==> config.mk <==
export PLATFORM = ihp-sg13g2
export DESIGN_NAME = id_ex_register
export DESIGN_NICKNAME = d
export VERILOG_FILES = /design/src/rtl/id_ex_register.sv
export SDC_FILE = /design/constraint.sdc
export NUM_CORES = 1
export LEC_CHECK = 0
export ABC_AREA = 1
export BUFFER_PORTS_ARGS = -buffer_cell sg13g2_buf_2
export CORE_UTILIZATION = 42
export CTS_CLUSTER_SIZE = 6
export DETAILED_ROUTE_END_ITERATION = 10
export PLACE_DENSITY = 0.77
export SYNTH_ARGS = -nofsm -noshare
export SYNTH_HDL_FRONTEND = slang
export SYNTH_SLANG_ARGS = --single-unit
==> constraint.sdc <==
create_clock -name clk -period 0.8 [get_ports clk]
set_input_delay 0.04 -clock clk [delete_from_list [all_inputs] [get_ports clk]]
set_output_delay 0.04 -clock clk [all_outputs]
set_load 0.005 [all_outputs]
==> src/rtl/id_ex_register.sv <==
// rtl/id_ex_register.sv - ID/EX pipeline register with hold, bubble insertion and optional perf counters (ID_EX_PERF_CNT_EN)
module id_ex_register #(
  parameter int DATA_W = 8,
  parameter int CNT_W  = 8
) (
  input  logic              clk,
  input  logic              rst_n,
  input  logic              id_valid,
  input  logic [7:0]        id_instr,
  input  logic [1:0]        id_ra,
  input  logic [1:0]        id_rb,
  input  logic [1:0]        id_reg_dest,
  input  logic [DATA_W-1:0] id_ra_data,
  input  logic [DATA_W-1:0] id_rb_data,
  input  logic [DATA_W-1:0] id_imm,
  input  logic [3:0]        id_alu_op,
  input  logic              id_mem_read,
  input  logic              id_mem_write,
  input  logic              id_reg_write,
  input  logic              id_is_load,
  input  logic              id_ex_flush,
  input  logic              ex_hold,
  output logic              ex_valid,
  output logic [7:0]        ex_instr,
  output logic [3:0]        ex_alu_op,
  output logic [1:0]        ex_ra,
  output logic [1:0]        ex_rb,
  output logic [DATA_W-1:0] ex_ra_data,
  output logic [DATA_W-1:0] ex_rb_data,
  output logic [DATA_W-1:0] ex_imm,
  output logic              ex_mem_write,
  output logic              ex_reg_write,
  output logic              id_ex_mem_read,
  output logic              id_ex_is_load,
  output logic [1:0]        id_ex_reg_dest,
  output logic [1:0]        ex_state,
  output logic [CNT_W-1:0]  bubble_count,
  output logic [CNT_W-1:0]  hold_count
);

  localparam logic [1:0] ST_RUN    = 2'd0;
  localparam logic [1:0] ST_BUBBLE = 2'd1;
  localparam logic [1:0] ST_HOLD   = 2'd2;

  // Edge classification; hold beats flush beats an empty decode slot.
  logic do_hold;
  logic do_flush;
  logic do_bubble;
  logic do_load;

  assign do_hold   = ex_hold;
  assign do_flush  = !ex_hold && id_ex_flush;
  assign do_bubble = !ex_hold && (id_ex_flush || !id_valid);
  assign do_load   = !ex_hold && !id_ex_flush && id_valid;

  logic [1:0] state_next;

  // Next FSM state: an empty decode slot without a flush still counts as RUN.
  always_comb begin
    state_next = ST_RUN;
    if (do_hold) begin
      state_next = ST_HOLD;
    end else if (do_flush) begin
      state_next = ST_BUBBLE;
    end
  end

  // Pipeline payload: freeze on hold, zero on bubble, capture on normal load.
  always_ff @(posedge clk or negedge rst_n) begin
    if (!rst_n) begin
      ex_valid       <= 1'b0;
      ex_instr       <= 8'h00;
      ex_alu_op      <= 4'h0;
      ex_ra          <= 2'd0;
      ex_rb          <= 2'd0;
      ex_ra_data     <= '0;
      ex_rb_data     <= '0;
      ex_imm         <= '0;
      ex_mem_write   <= 1'b0;
      ex_reg_write   <= 1'b0;
      id_ex_mem_read <= 1'b0;
      id_ex_is_load  <= 1'b0;
      id_ex_reg_dest <= 2'd0;
    end else if (do_bubble) begin
      ex_valid       <= 1'b0;
      ex_instr       <= 8'h00;
      ex_alu_op      <= 4'h0;
      ex_ra          <= 2'd0;
      ex_rb          <= 2'd0;
      ex_ra_data     <= '0;
      ex_rb_data     <= '0;
      ex_imm         <= '0;
      ex_mem_write   <= 1'b0;
      ex_reg_write   <= 1'b0;
      id_ex_mem_read <= 1'b0;
      id_ex_is_load  <= 1'b0;
      id_ex_reg_dest <= 2'd0;
    end else if (do_load) begin
      ex_valid       <= 1'b1;
      ex_instr       <= id_instr;
      ex_alu_op      <= id_alu_op;
      ex_ra          <= id_ra;
      ex_rb          <= id_rb;
      ex_ra_data     <= id_ra_data;
      ex_rb_data     <= id_rb_data;
      ex_imm         <= id_imm;
      ex_mem_write   <= id_mem_write;
      ex_reg_write   <= id_reg_write;
      id_ex_mem_read <= id_mem_read;
      id_ex_is_load  <= id_is_load;
      id_ex_reg_dest <= id_reg_dest;
    end
  end

  // FSM register; reflects the kind of update applied on this edge.
  always_ff @(posedge clk or negedge rst_n) begin
    if (!rst_n) begin
      ex_state <= ST_RUN;
    end else begin
      ex_state <= state_next;
    end
  end

`ifdef ID_EX_PERF_CNT_EN
  localparam logic [CNT_W-1:0] CNT_MAX = {CNT_W{1'b1}};

  logic [CNT_W-1:0] bubble_cnt_q;
  logic [CNT_W-1:0] hold_cnt_q;

  // Flush-induced bubbles only; empty decode slots are not stalls worth counting.
  always_ff @(posedge clk or negedge rst_n) begin
    if (!rst_n) begin
      bubble_cnt_q <= '0;
    end else if (do_flush && (bubble_cnt_q != CNT_MAX)) begin
      bubble_cnt_q <= bubble_cnt_q + 1'b1;
    end
  end

  // Every held edge counts, saturating.
  always_ff @(posedge clk or negedge rst_n) begin
    if (!rst_n) begin
      hold_cnt_q <= '0;
    end else if (do_hold && (hold_cnt_q != CNT_MAX)) begin
      hold_cnt_q <= hold_cnt_q + 1'b1;
    end
  end

  assign bubble_count = bubble_cnt_q;
  assign hold_count   = hold_cnt_q;
`else
  assign bubble_count = '0;
  assign hold_count   = '0;
`endif

endmodule

**Yosys cells after proc, flatten, opt, wreduce, memory -nomap -nowiden**

Index checks and enable logic that the tools add are counted.

- Register bits: 49
- Input bits: 51
- Output and inout port bits: 65
- Word-level logic and storage cells: 51

- Mux-type cells: 28
- Reduce and logical (&&, ||, !) cells: 9

Operators by type and width:

| operator | number |
|---|---|
| 2-to-1 mux 8 bit | 8 |
| 2-to-1 mux 2 bit | 7 |
| 2-to-1 mux 1 bit | 11 |
| 2-to-1 mux 4 bit | 2 |
| logical AND 1 bit | 4 |
| logical NOT 1 bit | 3 |
| nonzero test 2 bit | 1 |
| logical OR 1 bit | 1 |

**Longest topological paths before layout**

Gate-level depths: netlist of run 1.

- Word-level depth: 5
- Mapped depth: 5
- Depth with buffers taken out: 3

**Least setup slack after synthesis of run 1**

Ideal clock, no wire load.

- Path type: input to register
- Start point: input port ex_hold
- End point: register ex_alu_op[0]
- Setup time: 0.117 ns
- Data arrival time: 0.369 ns
- Data required time: 0.683 ns
- Path slack: 0.314 ns
- Cell stages on the path: 5
- Path buffers: 2
- Cell sequence: nor2_2 > buf_8 > buf_8 > nand3_1 > nand2_1

- Cells in the longest elaborated chain, start to end: 4
- Elaborated cells on any way between the ends: 6
- Classes of those cells: 1 x mux; 5 x reduce/logical

RTL lines:

| item | line | text |
|---|---|---|
| start, declared | 22 | `input logic ex_hold,` |
| logical NOT 1 bit (*) | 53, 54 |  |
| logical AND 1 bit (2 in a row) | 54 | `assign do_load = !ex_hold && !id_ex_flush && id_valid;` |
| nonzero test 2 bit (no source line) | -- |  |
| end signal, assigned | 101 | `ex_alu_op <= id_alu_op;` |
| end, declared | 25 | `output logic [3:0] ex_alu_op,` |

Every way passes the cells marked *; elsewhere a longest branch is shown, timed or not.
A chain may end at the register's enable or synchronous reset.

**Worst setup path in the final report of run 1**

- Start point: input port ex_hold
- End point: register ex_imm[5]

- Cells in the longest elaborated chain, start to end: 4
- Elaborated cells on any way between the ends: 6
- Classes of those cells: 1 x mux; 5 x reduce/logical

RTL lines:

| item | line | text |
|---|---|---|
| logical NOT 1 bit (*) | 53, 54 |  |
| logical AND 1 bit (2 in a row) | 54 |  |
| nonzero test 2 bit (no source line) | -- |  |
| end signal, assigned | 106 | `ex_imm <= id_imm;` |
| end, declared | 30 | `output logic [DATA_W-1:0] ex_imm,` |

Marks and branches as above.

==> out/qor.csv, run 1 <==
metric,value,unit
fin_cells,409,
outcome,"finished, final reports clean",
dr.pass1.iters,4,
hp-class,input pin to register,
p_total,5.077,mW
leakagePower,219.6,nW
place.gp.congestion,0.5322,
seqPwrFrac,69.1,%
fin_skew,0,ns
endpoint_kind,register,
avgViaCountPerCell,4.978,
clock_sinks,49,
drive_above_1_share,30.32,%
rsz0062_at_grt,no,
clockRootBuffer,buf_4,
grt_pass1_wl,15.04,mm
drv_fanout,0,
die_h,130.7,µm
io_pins,116,
vias,2036,
nWellTaps,0,
worst_slew_pin_slew,0.1936,ns
core-area,8622,µm²
htree_levels,3,
die_w,130.7,µm
overflow,0,
wl,9.812,mm
die_area,17080,µm²
p_switching,828.4,µW
pwr-share-clk,19.5,%
p_int,4.248,mW
timing.final.max_slew_violations,0,
synth_warnings,1,
cts_buffers,9,
clkTransAtPathRegs,0.05,ns
synth_area,3845,µm²
area_growth,53.09,%
syn_area_per_cell,17.16,µm²
wl_per_cell,23.99,µm
insertedDiodeCount,0,
swShare,16.32,%
cp.required,0.91,ns
clockBufferDepth,2,
drtAntennaViolNets,0,
ir_worst_vdd,0.009254,V
numPortBuffers,99,
fmax,1644,MHz
grt_util_all_layers,8.004,%
max_cap_violations,0,
criticalPathCategory,input pin to register,
p_per_area,862.6,nW/µm²
grt_pass1_vias,2167,
dp_hpwl,7.166,mm
post-route-period-util,76.05,%
crit_arrival,0.72,ns
drc,0,
antenna_found_initial,0,
period_needed,0.6084,ns
pwr-share-comb,11.5,%
yosysSeqAreaShare,62.44,%
post-place-cells,346,
startpoint_type,input pin,
ys_seq_elements,49,
setup_viol,0,
grt_max_degree,9,
rows,24,
yosysUniqueCellTypes,10,
drt_iter0_drc,150,
hold_viol,0,
maxSlewHeadroom,92.28,%
path_max_fanout,8,
synthesis.instances,224,
clk_latency,0.23,ns
nNetsFinal,455,
tritoncts,built,
start_util,44.59,%
[critical path: stages]
cell	delay, ns
buf_2	0.07
nor2_2	0.10
buf_8	0.11
buf_2	0.09
buf_1	0.16
nand3_1	0.10
nand2_1	0.04
[cells in the mapped netlist]
library cell	n	area, µm²
dfrbpq_1	49	2400
nor2b_1	1	9.072
buf_4	1	14.52
nor2_2	1	10.89
buf_2	7	63.50
tielo	1	7.258
buf_1	19	137.9
nand2_1	95	689.5
buf_8	4	94.35
nand3_1	46	417.3
[final cells by class]
| cell class | count | area [µm²] |
|---|---|---|
| Timing Repair Buffer | 185 | 2074 |
| Multi-Input combinational cell | 143 | 1127 |
| Clock buffer | 9 | 130.6 |
| Sequential cell | 49 | 2400 |
| Fill cell | 416 | 2736 |
| Tie cell | 16 | 116.1 |
| Clock inverter | 7 | 38.10 |
[state kept, by name (all words and copies together), names as in the netlist]
register	flops
ex_imm	8
ex_ra_data	8
ex_instr	8
ex_rb_data	8
id_ex_is_load	1
ex_valid	1
ex_state	2
ex_mem_write	1
ex_alu_op	4
ex_rb	2
id_ex_mem_read	1
ex_ra	2
ex_reg_write	1
id_ex_reg_dest	2
[power groups by stage]
stage	Sequential, mW	Combinational [mW]	Clock [mW]
6_report	3.51	0.582	0.988
5_1_grt	3.51	0.639	1.12
4_1_cts	3.50	0.578	1.02
3_5_place_dp	3.55	0.437	0
3_3_place_gp	3.55	0.427	0
2_1_floorplan	3.55	0.157	0
[cells by family (layout without fill, tap and decap cells)]
logic type	after synthesis	in the layout	synth area share, %
AND/OR/NAND/NOR	143	143	29.31
flip-flops	49	49	62.44
buffers and inverters	31	201	8.070
other	1	16	0.1888
[per-layer routing]
metal | part of all wire (%) | track usage, % | wire (µm)
Metal2 | 57 | 22.04 | 5566
Metal3 | 41 | 11.35 | 4048
Metal4 | 2.0 | 0 | 196
Metal5 | 0 | 0 | 0
[metrics by stage]
step	utilization [%]	setup WS [ns]	instance area (µm²)	hold WS, ns	TNS, ns
2_1_floorplan	-	0.3140	3954	0.07223	0
3_3_place_gp	57.32	0.07740	4942	0.2064	0
3_5_place_dp	57.41	-0.04341	4950	0.2090	-0.3014
4_1_cts	68.27	0.2009	5886	0.03692	0
5_1_grt	68.27	0.1309	5886	0.04794	0
6_report	68.27	0.1916	5886	0.04993	0
[final timing paths]
path	from	end	slack, ns	cells past startpoint
max	ex_hold	ex_imm[5]$_DFFE_PN0P_	0.19	7
min	id_valid	ex_rb_data[5]$_DFFE_PN0P_	0.05	3
max reg2reg	ex_ra_data[5]$_DFFE_PN0P_	ex_ra_data[5]$_DFFE_PN0P_	0.36	2
min reg2reg	ex_rb_data[7]$_DFFE_PN0P_	ex_rb_data[7]$_DFFE_PN0P_	0.30	2
max in group asynchronous	rst_n	ex_rb[1]$_DFFE_PN0P_	0.45	3
min in group asynchronous	rst_n	ex_imm[6]$_DFFE_PN0P_	0.09	2
[layout by cell type, fill, tap and decap left out]
master / count
buf_1: 24
buf_2: 106
buf_4: 11
buf_8: 6
dfrbpq_1: 49
dlygate4sd3_1: 47
inv_1: 7
nand2_1: 95
nand3_1: 46
nor2_2: 1
nor2b_1: 1
tielo: 16
[repair_timing]
item                       4_1_cts  5_1_grt
setup endpoints to repair        0        0
gates resized for setup          0        0
hold endpoints to repair        47        0
hold buffers                    47        0
setup buffers                    0        0
Note: power is estimated with default switching activity, not from simulation.
==> run 2: changes to the inputs <==
CORE_UTILIZATION = 47   (was 42)
PLACE_DENSITY = 0.82   (was 0.77)
==> run 2 against run 1 <==
Compared with the run above: clock skew stayed put; sequential power hardly changed; final area is 0.12% higher; final cell count is 0.24% higher; sequential share of layout area is 0.050 points lower; critical endpoint is now ex_ra_data[4]; highest routed layer is now Metal5.
==> out/qor.csv, run 2 (synthesized netlist as in run 1, its figures left out) <==
metric,value,unit
outcome,"finished, final reports clean",
hp-class,input pin to register,
clk_latency,0.22,ns
postCtsSetupRepairBufs,0,
cts-resized-gates,0,
p_per_area,860.3,nW/µm²
start_util,49.27,%
drt_iter0_drc,174,
setup.worst_path.end,ex_ra_data[4],
dr.pass1.iters,4,
grtUsagemetal4,0,%
cp.required,0.76,ns
grt_pass1_vias,2098,
critical_path_buf_inv_count,1,
layout_commonest_cell,buf_2,
rows,23,
tritoncts,built,
drv_fanout,0,
r2r.worst_path.cells,2,
dp_hpwl,6.935,mm
worst_slew_pin_slew,0.2071,ns
grt_pass1_wl,14.70,mm
place.gp.congestion,0.5564,
post-route-period-util,69.83,%
ir_worst_vdd,0.007393,V
path_max_fanout,2,
cts_buffers,9,
busiest_layer,Metal2,
clock_sinks,49,
metal3_usage,12.02,%
wl_metal3,3.848,mm
worst_slack,0.2413,ns
timing.final.max_slew_violations,0,
grt_util_all_layers,8.473,%
clockBufferDepth,2,
grt_max_degree,9,
endpoint_kind,output pin,
clockRootBuffer,buf_4,
path_depth,1,
critPathMaxStageDelay,0.20,ns
timing.rr.end,ex_rb_data[7]$_DFFE_PN0P_,
nWellTaps,0,
die_h,125.4,µm
core-area,7804,µm²
die_area,15740,µm²
path_delay_family,flip-flops,
htree_levels,3,
wl,9.644,mm
leakagePower,171.4,nW
overflow,0,
avgViaCountPerCell,4.941,
startpoint_type,register,
clkTransAtPathRegs,0.05,ns
crit_arrival,0.52,ns
antenna_found_initial,0,
max_cap_violations,0,
drtAntennaViolNets,0,
nNetsFinal,456,
wl_per_cell,23.52,µm
area_growth,53.28,%
timing.critical_path.slowest_stage_cell,dfrbpq_1,
drive_above_1_share,30.24,%
vias,2026,
pre_cts_slack,0.06945,ns
p_total,5.070,mW
io_pins,116,
rr_startpoint,ex_rb_data[7]$_DFFE_PN0P_,
fmax,1790,MHz
criticalPathCategory,register to output pin,
die_w,125.4,µm
rsz0062_at_grt,no,
insertedDiodeCount,0,
finalSetupTns,0,ns
drt-metal2-wl,5.600,mm
gr-usage-metal2,23.33,%
fin_skew,0,ns
metal4_length,178,µm
drc,0,
setup.worst_path.start,ex_ra_data[4]$_DFFE_PN0P_,
rrSetupSlack,0.36,ns
setup_viol,0,
maxSlewHeadroom,91.74,%
period_needed,0.5587,ns
hold_depth,2,
layout_common_cells,"buf_2 (106), nand2_1 (95), dfrbpq_1 (49)",
hold_viol,0,
numPortBuffers,99,
path_cells,buf_2,
whs,0.02843,ns
run 2: per-layer routing:
layer / vias up / part of all wire (%)
Metal1: 1095 / -
Metal2: 889 / 58
Metal3: 40 / 40
Metal4: 2 / 1.8
Metal5: - / 0.18
run 2: report_power, final:
group          switching (mW)  internal (mW)  total (mW)
sequential             0.0456           3.46        3.51
clock                   0.537          0.441       0.978
combinational           0.238          0.346       0.584
run 2: timing repair:
| item | CTS | global route |
|---|---|---|
| hold buffers | 47 | 0 |
| setup endpoints to repair | 0 | 0 |
| hold endpoints to repair | 47 | 0 |
run 2: how the worst min path moves through the flow:
stage,from,endpoint
after global routing,ex_hold,ex_state[1]$_DFF_PN0_
after global placement,id_ex_flush,ex_state[0]$_DFF_PN0_
final,ex_hold,ex_state[1]$_DFF_PN0_
after CTS,ex_hold,ex_state[1]$_DFF_PN0_
after floorplan,ex_hold,ex_state[1]$_DFF_PN0_
after detailed placement,id_ex_flush,ex_state[0]$_DFF_PN0_
run 2: cell type report:
class,instances,area [µm²]
clock buffers,9,130.6
clock inverters,7,38.10
fillers,319,1911
multi-input cells,143,1127
flip-flops and latches,49,2400
tie cells,16,116.1
repair buffers,186,2081
run 2: metrics by stage:
stage / util (%) / cell area, µm² / std cells
finish: 75.52 / 5893 / 410
detailed placement: 63.52 / 4957 / 347
CTS: 75.52 / 5893 / 410
floorplan: - / 3954 / 239
global placement: 63.52 / 4957 / 347
global route: 75.52 / 5893 / 410
